File: config.mk
export PLATFORM = ihp-sg13g2
export DESIGN_NAME = multicycle_cpu_flat
export DESIGN_NICKNAME = d
export VERILOG_FILES = /design/src/rtl/multicycle_cpu_pkg.sv /design/src/rtl/multicycle_cpu_if.sv /design/src/rtl/multicycle_cpu_alu.sv /design/src/rtl/multicycle_cpu.sv /design/src/flat_wrapper.sv
export SDC_FILE = /design/constraint.sdc
export NUM_CORES = 2
export LEC_CHECK = 0
export BUFFER_PORTS_ARGS = -buffer_cell sg13g2_buf_1
export CAP_MARGIN = 25
export CELL_PAD_IN_SITES_DETAIL_PLACEMENT = 0
export CELL_PAD_IN_SITES_GLOBAL_PLACEMENT = 1
export CORE_ASPECT_RATIO = 1.25
export CORE_MARGIN = 20
export CORE_UTILIZATION = 55
export DETAILED_ROUTE_END_ITERATION = 8
export GPL_ROUTABILITY_DRIVEN = 0
export PLACE_DENSITY = 0.95
export SLEW_MARGIN = 20
export SYNTH_ARGS = -nofsm -noshare
export SYNTH_HDL_FRONTEND = slang
export SYNTH_SLANG_ARGS = --single-unit
File: constraint.sdc
create_clock -name clk -period 8.34 [get_ports clk]
set_input_delay 0.417 -clock clk [delete_from_list [all_inputs] [get_ports clk]]
set_output_delay 0.417 -clock clk [all_outputs]
set_load 0.005 [all_outputs]
File: src/rtl/multicycle_cpu_pkg.sv
// Shared ISA encodings, FSM states and ALU operations for the multi-cycle core.
package cpu_pkg;

  localparam logic [5:0] OP_RTYPE = 6'h00;
  localparam logic [5:0] OP_ADDI  = 6'h08;
  localparam logic [5:0] OP_LW    = 6'h23;
  localparam logic [5:0] OP_SW    = 6'h2B;
  localparam logic [5:0] OP_BEQ   = 6'h04;
  localparam logic [5:0] OP_J     = 6'h02;

  localparam logic [5:0] FN_ADD = 6'h20;
  localparam logic [5:0] FN_SUB = 6'h22;
  localparam logic [5:0] FN_AND = 6'h24;
  localparam logic [5:0] FN_OR  = 6'h25;
  localparam logic [5:0] FN_SLT = 6'h2A;

  typedef enum logic [2:0] {FETCH, DECODE, EXEC, MEM, WB, HALT} state_t;

  typedef enum logic [2:0] {ADD, SUB, AND, OR, SLT} alu_op_t;

  // True for every opcode/funct pair the core implements.
  function automatic logic is_legal(input logic [5:0] op, input logic [5:0] funct);
    logic ok;
    ok = 1'b0;
    case (op)
      OP_RTYPE: ok = (funct == FN_ADD) || (funct == FN_SUB) || (funct == FN_AND) ||
                     (funct == FN_OR)  || (funct == FN_SLT);
      OP_ADDI, OP_LW, OP_SW, OP_BEQ, OP_J: ok = 1'b1;
      default: ok = 1'b0;
    endcase
    return ok;
  endfunction

  // Maps an R-type funct field onto the ALU operation.
  function automatic alu_op_t funct_to_alu(input logic [5:0] funct);
    alu_op_t res;
    case (funct)
      FN_SUB:  res = SUB;
      FN_AND:  res = AND;
      FN_OR:   res = OR;
      FN_SLT:  res = SLT;
      default: res = ADD;
    endcase
    return res;
  endfunction

endpackage

File: src/rtl/multicycle_cpu_if.sv
// Shared instruction/data memory port with a req/ack handshake.
interface multicycle_cpu_if #(
  parameter int DATA_WIDTH = 32,
  parameter int ADDR_WIDTH = 32
);
  logic                  mem_req;
  logic                  mem_we;
  logic [ADDR_WIDTH-1:0] mem_addr;
  logic [DATA_WIDTH-1:0] mem_wdata;
  logic [DATA_WIDTH-1:0] mem_rdata;
  logic                  mem_ack;

  modport master (output mem_req, mem_we, mem_addr, mem_wdata,
                  input  mem_rdata, mem_ack);

  modport slave  (input  mem_req, mem_we, mem_addr, mem_wdata,
                  output mem_rdata, mem_ack);
endinterface

File: src/rtl/multicycle_cpu_alu.sv
// Combinational integer ALU with zero flag, shared with the pipelined core.
module alu_n
  import cpu_pkg::*;
#(
  parameter int DATA_WIDTH = 32
) (
  input  logic [DATA_WIDTH-1:0] a,
  input  logic [DATA_WIDTH-1:0] b,
  input  alu_op_t               op,
  output logic [DATA_WIDTH-1:0] y,
  output logic                  zero
);

  // Result select; arithmetic wraps, slt compares as signed.
  always_comb begin
    y = '0;
    case (op)
      ADD:     y = a + b;
      SUB:     y = a - b;
      AND:     y = a & b;
      OR:      y = a | b;
      SLT:     y = {{(DATA_WIDTH-1){1'b0}}, ($signed(a) < $signed(b))};
      default: y = '0;
    endcase
  end

  assign zero = (y == '0);

endmodule

File: src/rtl/multicycle_cpu.sv
// Multi-cycle MIPS-I subset core: one shared memory port, FETCH..WB state machine.
module multicycle_cpu
  import cpu_pkg::*;
#(
  parameter int                    DATA_WIDTH = 32,
  parameter int                    ADDR_WIDTH = 32,
  parameter int                    REG_COUNT  = 32,
  parameter logic [ADDR_WIDTH-1:0] RESET_PC   = '0
) (
  input  logic                  clk,
  input  logic                  rst,
  multicycle_cpu_if.master      mem,
  output logic [ADDR_WIDTH-1:0] pc,
  output logic                  wb_en,
  output logic [DATA_WIDTH-1:0] wb_data,
  output logic                  halted
);

  localparam int RIDX = (REG_COUNT > 1) ? $clog2(REG_COUNT) : 1;
  localparam logic [ADDR_WIDTH-1:0] PC_STEP = ADDR_WIDTH'(4);

  state_t                state, state_d;
  logic [31:0]           ir;
  logic [DATA_WIDTH-1:0] a, b, mdr, alu_out;
  logic [DATA_WIDTH-1:0] regs [REG_COUNT];

  logic [5:0]            op, funct;
  logic [15:0]           imm;
  logic [25:0]           target;
  logic [RIDX-1:0]       rs_idx, rt_idx, rd_idx, wb_idx;
  logic [DATA_WIDTH-1:0] rd_a, rd_b, imm_ext, alu_b, alu_y;
  logic [ADDR_WIDTH-1:0] branch_off, jump_pc;
  logic                  alu_zero;
  alu_op_t               alu_op;

  assign op       = ir[31:26];
  assign funct    = ir[5:0];
  assign imm      = ir[15:0];
  assign target   = ir[25:0];
  assign rs_idx   = ir[21 +: RIDX];
  assign rt_idx   = ir[16 +: RIDX];
  assign rd_idx   = ir[11 +: RIDX];
  assign wb_idx   = (op == OP_RTYPE) ? rd_idx : rt_idx;
  assign imm_ext  = {{(DATA_WIDTH-16){imm[15]}}, imm};
  assign rd_a     = (rs_idx == '0) ? '0 : regs[rs_idx];
  assign rd_b     = (rt_idx == '0) ? '0 : regs[rt_idx];
  assign wb_data  = (op == OP_LW) ? mdr : alu_out;
  assign halted   = (state == HALT);

  // Operand, ALU-op and branch/jump target selection from the latched instruction.
  always_comb begin
    alu_op = ADD;
    if (op == OP_RTYPE) alu_op = funct_to_alu(funct);
    else if (op == OP_BEQ) alu_op = SUB;
    alu_b      = ((op == OP_RTYPE) || (op == OP_BEQ)) ? b : imm_ext;
    branch_off = {{(ADDR_WIDTH-18){imm[15]}}, imm, 2'b00};
    jump_pc        = pc;
    jump_pc[27:0]  = {target, 2'b00};
  end

  alu_n #(.DATA_WIDTH(DATA_WIDTH)) u_alu (
    .a    (a),
    .b    (alu_b),
    .op   (alu_op),
    .y    (alu_y),
    .zero (alu_zero)
  );

  // State register.
  always_ff @(posedge clk) begin
    if (!rst) state <= FETCH;
    else      state <= state_d;
  end

  // Next-state logic and Moore memory-port outputs, gated off while in reset.
  always_comb begin
    state_d       = state;
    mem.mem_req   = 1'b0;
    mem.mem_we    = 1'b0;
    mem.mem_addr  = pc;
    mem.mem_wdata = b;
    wb_en         = 1'b0;
    case (state)
      FETCH: begin
        mem.mem_req = rst;
        if (mem.mem_ack) state_d = DECODE;
      end
      DECODE: state_d = is_legal(op, funct) ? EXEC : HALT;
      EXEC: begin
        if ((op == OP_RTYPE) || (op == OP_ADDI))  state_d = WB;
        else if ((op == OP_LW) || (op == OP_SW))  state_d = MEM;
        else                                      state_d = FETCH;
      end
      MEM: begin
        mem.mem_req  = rst;
        mem.mem_we   = (op == OP_SW);
        mem.mem_addr = ADDR_WIDTH'(alu_out);
        if (mem.mem_ack) state_d = (op == OP_LW) ? WB : FETCH;
      end
      WB: begin
        wb_en   = rst;
        state_d = FETCH;
      end
      HALT:    state_d = HALT;
      default: state_d = FETCH;
    endcase
  end

  // Datapath registers: PC, IR, operand latches, ALU result and MDR.
  always_ff @(posedge clk) begin
    if (!rst) begin
      pc      <= RESET_PC;
      ir      <= '0;
      a       <= '0;
      b       <= '0;
      mdr     <= '0;
      alu_out <= '0;
    end else begin
      case (state)
        FETCH: if (mem.mem_ack) begin
          ir <= mem.mem_rdata[31:0];
          pc <= pc + PC_STEP;
        end
        DECODE: begin
          a <= rd_a;
          b <= rd_b;
        end
        EXEC: begin
          alu_out <= alu_y;
          if ((op == OP_BEQ) && alu_zero) pc <= pc + branch_off;
          if (op == OP_J)                 pc <= jump_pc;
        end
        MEM: if (mem.mem_ack && (op == OP_LW)) mdr <= mem.mem_rdata;
        default: ;
      endcase
    end
  end

  // Register file write port; register 0 is never written.
  always_ff @(posedge clk) begin
    if (wb_en && (wb_idx != '0)) regs[wb_idx] <= wb_data;
  end

endmodule

File: src/flat_wrapper.sv
// flat-port wrapper written by rule: the top's interface ports become plain ports
module multicycle_cpu_flat import cpu_pkg::*;
#(
  parameter int                    DATA_WIDTH = 32,
  parameter int                    ADDR_WIDTH = 32,
  parameter int                    REG_COUNT  = 32,
  parameter logic [ADDR_WIDTH-1:0] RESET_PC   = '0
)
  (clk, rst, pc, wb_en, wb_data, halted, mem_mem_req, mem_mem_we, mem_mem_addr, mem_mem_wdata, mem_mem_rdata, mem_mem_ack);
  multicycle_cpu_if #(.DATA_WIDTH(DATA_WIDTH), .ADDR_WIDTH(ADDR_WIDTH)) mem_i ();
  input  logic clk;
  input  logic rst;
  output logic [ADDR_WIDTH-1:0] pc;
  output logic wb_en;
  output logic [DATA_WIDTH-1:0] wb_data;
  output logic halted;
  output wire logic [$bits(mem_i.mem_req)-1:0] mem_mem_req;
  output wire logic [$bits(mem_i.mem_we)-1:0] mem_mem_we;
  output wire logic [$bits(mem_i.mem_addr)-1:0] mem_mem_addr;
  output wire logic [$bits(mem_i.mem_wdata)-1:0] mem_mem_wdata;
  input wire logic [$bits(mem_i.mem_rdata)-1:0] mem_mem_rdata;
  input wire logic [$bits(mem_i.mem_ack)-1:0] mem_mem_ack;
  assign mem_mem_req = mem_i.mem_req;
  assign mem_mem_we = mem_i.mem_we;
  assign mem_mem_addr = mem_i.mem_addr;
  assign mem_mem_wdata = mem_i.mem_wdata;
  assign mem_i.mem_rdata = mem_mem_rdata;
  assign mem_i.mem_ack = mem_mem_ack;
  multicycle_cpu #(.DATA_WIDTH(DATA_WIDTH), .ADDR_WIDTH(ADDR_WIDTH), .REG_COUNT(REG_COUNT), .RESET_PC(RESET_PC)) u_core (.clk(clk), .rst(rst), .mem(mem_i), .pc(pc), .wb_en(wb_en), .wb_data(wb_data), .halted(halted));
endmodule
==> run metrics <==
remaining antenna violation count after routing 0; number of hold buffers added after CTS 0; Setup violations, final 0; Tightest Hold Check Type in2reg; Die Area around 280000 um^2; Via-to-Cell Ratio between 7 and 8; Area Growth Syn to Fin 14.5%; FP Rows around 140; share of post-route cells with drive strength above 1 between 2 and 3%; CTS H-tree lvls 5; routed length per placed instance about 38 um; maximum frequency from static timing analysis 196 MHz; share of the cycle needed by the critical path after routing roughly three fifths; pre-CTS WS about 3400 ps; Die Wd ~470 um; Synth Area per Inst 17.8 um^2; synthesized cell area 129000 um^2; total leakage power 6160 nW; distinct cell type count of the synthesized netlist 37; most used standard cells in the synthesized netlist 1195 x dfrbpq_1, 856 x buf_1, 809 x nand2_1, 788 x o21ai_1, 783 x nor2_1; antenna violations before repair 0; Final Hold Slack about 170 ps; Fill cells about 11000; crit path launch type flop; clock tree from TritonCTS done; Pre-antenna DRT Iters 5; Die Span Y slightly below 600 um; cell taking the most area after synthesis dfrbpq_1; count of synthesis-stage warnings from yosys 2; share of the synthesized area in the top cell type ~45%; total area of sequential cells between 50000 and 60000 um^2; Post-CTS Setup Bufs 0; number of max-cap violations 0; detailed-placement wirelength estimate about 260000 um; Max IR drop VDD 3.24 mV; slowest cell on the critical path a221oi_1; Worst Clk Skew ~23 ps; total routing usage reported by global routing ~15%; via count of the first global-routing pass 59500; PostCTS Resize Cnt 0; smallest setup slack after layout ~3200 ps; maximum single-stage delay on the critical path 520 ps; number of buffers created by CTS 199; post-route insts no fill a little under 9000; register bit total from synthesis 1195; classification of the worst setup path reg2reg; clock-pin slew of the registers on the worst-case setup and hold paths 30 ps; Max Fanout on Critical Path 8; Max Slew Vio Count 0; root buffer cell buf_16; flip-flop cell with the highest count after synthesis dfrbpq_1; final number of hold-violating endpoints 0; arrival time at the worst endpoint around 5400 ps; run status finished with violations; Worst Path Required about 8700 ps; final total power 0.0157 W; clock tree buffer depth 4; core outline area 233000 um^2; number of well taps 0; antenna diode count 0; synthesized instance count 7288; clock latency on the worst-skew pair 440 ps; violated checks fanout limit; sequential fraction of the synthesis area roughly 45%; Power Density about 110 nW/um^2; crit path capture type flop; number of placed I/O pins between 150 and 200; worst max-slew margin expressed relative to the limit about three fifths; area taken by multi-input logic gates around 63000 um^2; buffers added on ports between 150 and 200; wire length of the first global-routing pass roughly 480000 um; placed cells about 8600; most common cell type on the critical path buf_1; leading cell type by number of instances after synthesis dfrbpq_1; Remaining DRCs 0; remaining global-route overflow 0; worst slew pin tran between 1000 and 1500 ps; first-iteration detailed-routing DRC count roughly 5500; total number of clock tree sinks 1195; net total in the final layout around 8900; cell-by-cell listing of the critical path nor4_2 > buf_1 > buf_1 > buf_1 > nand3_1 > nand2_1 > a22oi_1 > a221oi_1 > o21ai_1 > a21o_1 > o21ai_1 > a22oi_1 > or4_1 > nor4_1 > nand4_1 > nor4_2 > and2_1 > and4_1 > buf_1 > buf_1 > o21ai_1 > o21ai_1; post-layout minimum cycle time between 5000 and 6000 ps; starting density of the core roughly 56%; sum of negative setup slack 0 ps; top post-synthesis cells by area dfrbpq_1 45%, mux4_1 17%, o21ai_1 5.5%; total number of vias approximately 64000; wire length after detailed routing approximately 330000 um; RSZ-0062 raised after global routing no; pins over their fanout limit 1; pin count of the biggest net entering global routing 17
==> critical path: cells and delay by family (launching register included) <==
family,cells,cell delay (ps)
and+or+nand+nor,9,1830
DFF,1,250
buffers and inverters,5,1140
AOI/OAI and AO/OA,8,1760
==> metrics by stage <==
stage / utilization (%) / cell area [um^2]
floorplan: - / 138000
detailed placement: 59.6 / 139000
CTS: 63.7 / 148000
global placement: 59.6 / 139000
global route: 63.7 / 148000
finish: 63.7 / 148000
==> cell type report <==
type | count | share of cell area, %
Multi-Input combinational cell | 4980 | 42.3
Sequential cell | 1195 | 39.5
Clock buffer | 210 | 6.43
Tie cell | 1197 | 5.86
Timing Repair Buffer | 1085 | 5.31
Inverter | 168 | 0.617
==> per-layer routing <==
layer / part of all wire [%] / wire length (um) / vias to the layer above / track usage (%)
Metal1: - / - / 29400 / -
Metal3: 41 / 137000 / 3914 / 22.2
Metal5: 0.33 / 1090 / - / 0.0959
Metal2: 49 / 164000 / 30600 / 38.5
Metal4: 9.5 / 31700 / 77 / 1.58
==> cell usage in the layout, fill, tap and decap left out, drive strengths merged, types with 75 or more instances in the layout <==
cell type	netlist	layout
inv	168	168
and2	102	102
nor2b	82	82
dfrbpq	1195	1195
mux2	203	203
tiehi	1	1195
a22oi	191	191
a21oi	739	739
buf	943	1295
nand3	108	108
nor2	783	783
o21ai	788	788
nor3	119	119
mux4	568	568
nand2	809	809
a221oi	75	75
==> state kept, by name, summed over array words and instances, names as in the netlist, named ones only <==
register              flops
u_core.regs             992
u_core.state              3
u_core.mdr               32
u_core.ir                32
u_core.alu_out           32
u_core.mem.mem_wdata     32
u_core.pc                30
u_core.a                 32
==> power by group <==
| group | switching (W) | internal, W | total [W] |
|---|---|---|---|
| sequential | 0.000148 | 0.00810 | 0.00824 |
| clock | 0.00186 | 0.00366 | 0.00553 |
| combinational | 0.000967 | 0.00101 | 0.00197 |
| total | 0.00298 | 0.0128 | 0.0157 |
==> path summary, 6_finish.rpt <==
| path | from | to | slack (ps) | depth (start not counted) |
|---|---|---|---|---|
| worst max-delay path | u_core.ir[27]$_SDFFE_PN0P_ | u_core.pc[11]$_SDFFE_PN0P_ | 3230 | 22 |
| worst min-delay path | mem_mem_rdata[4] | u_core.ir[4]$_SDFFE_PN0P_ | 170 | 3 |
| worst max register to register | u_core.ir[27]$_SDFFE_PN0P_ | u_core.pc[11]$_SDFFE_PN0P_ | 3230 | 22 |
| worst min register to register | u_core.regs[4][22]$_DFFE_PP_ | u_core.regs[4][22]$_DFFE_PP_ | 290 | 2 |
==> cell families (layout without fill, tap and decap cells) <==
| family | after synthesis | after routing | share of synthesized area, % |
|---|---|---|---|
| AO/OA/AOI/OAI | 1847 | 1847 | 13.7 |
| XOR/XNOR | 70 | 70 | 0.785 |
| buffers and inverters | 1111 | 1463 | 6.37 |
| flip-flops | 1195 | 1195 | 45.2 |
| multiplexers | 771 | 771 | 19.6 |
| other | 2 | 1197 | 0.0112 |
| AND/OR/NAND/NOR | 2292 | 2292 | 14.3 |
Note: power is estimated with default switching activity, not from simulation.
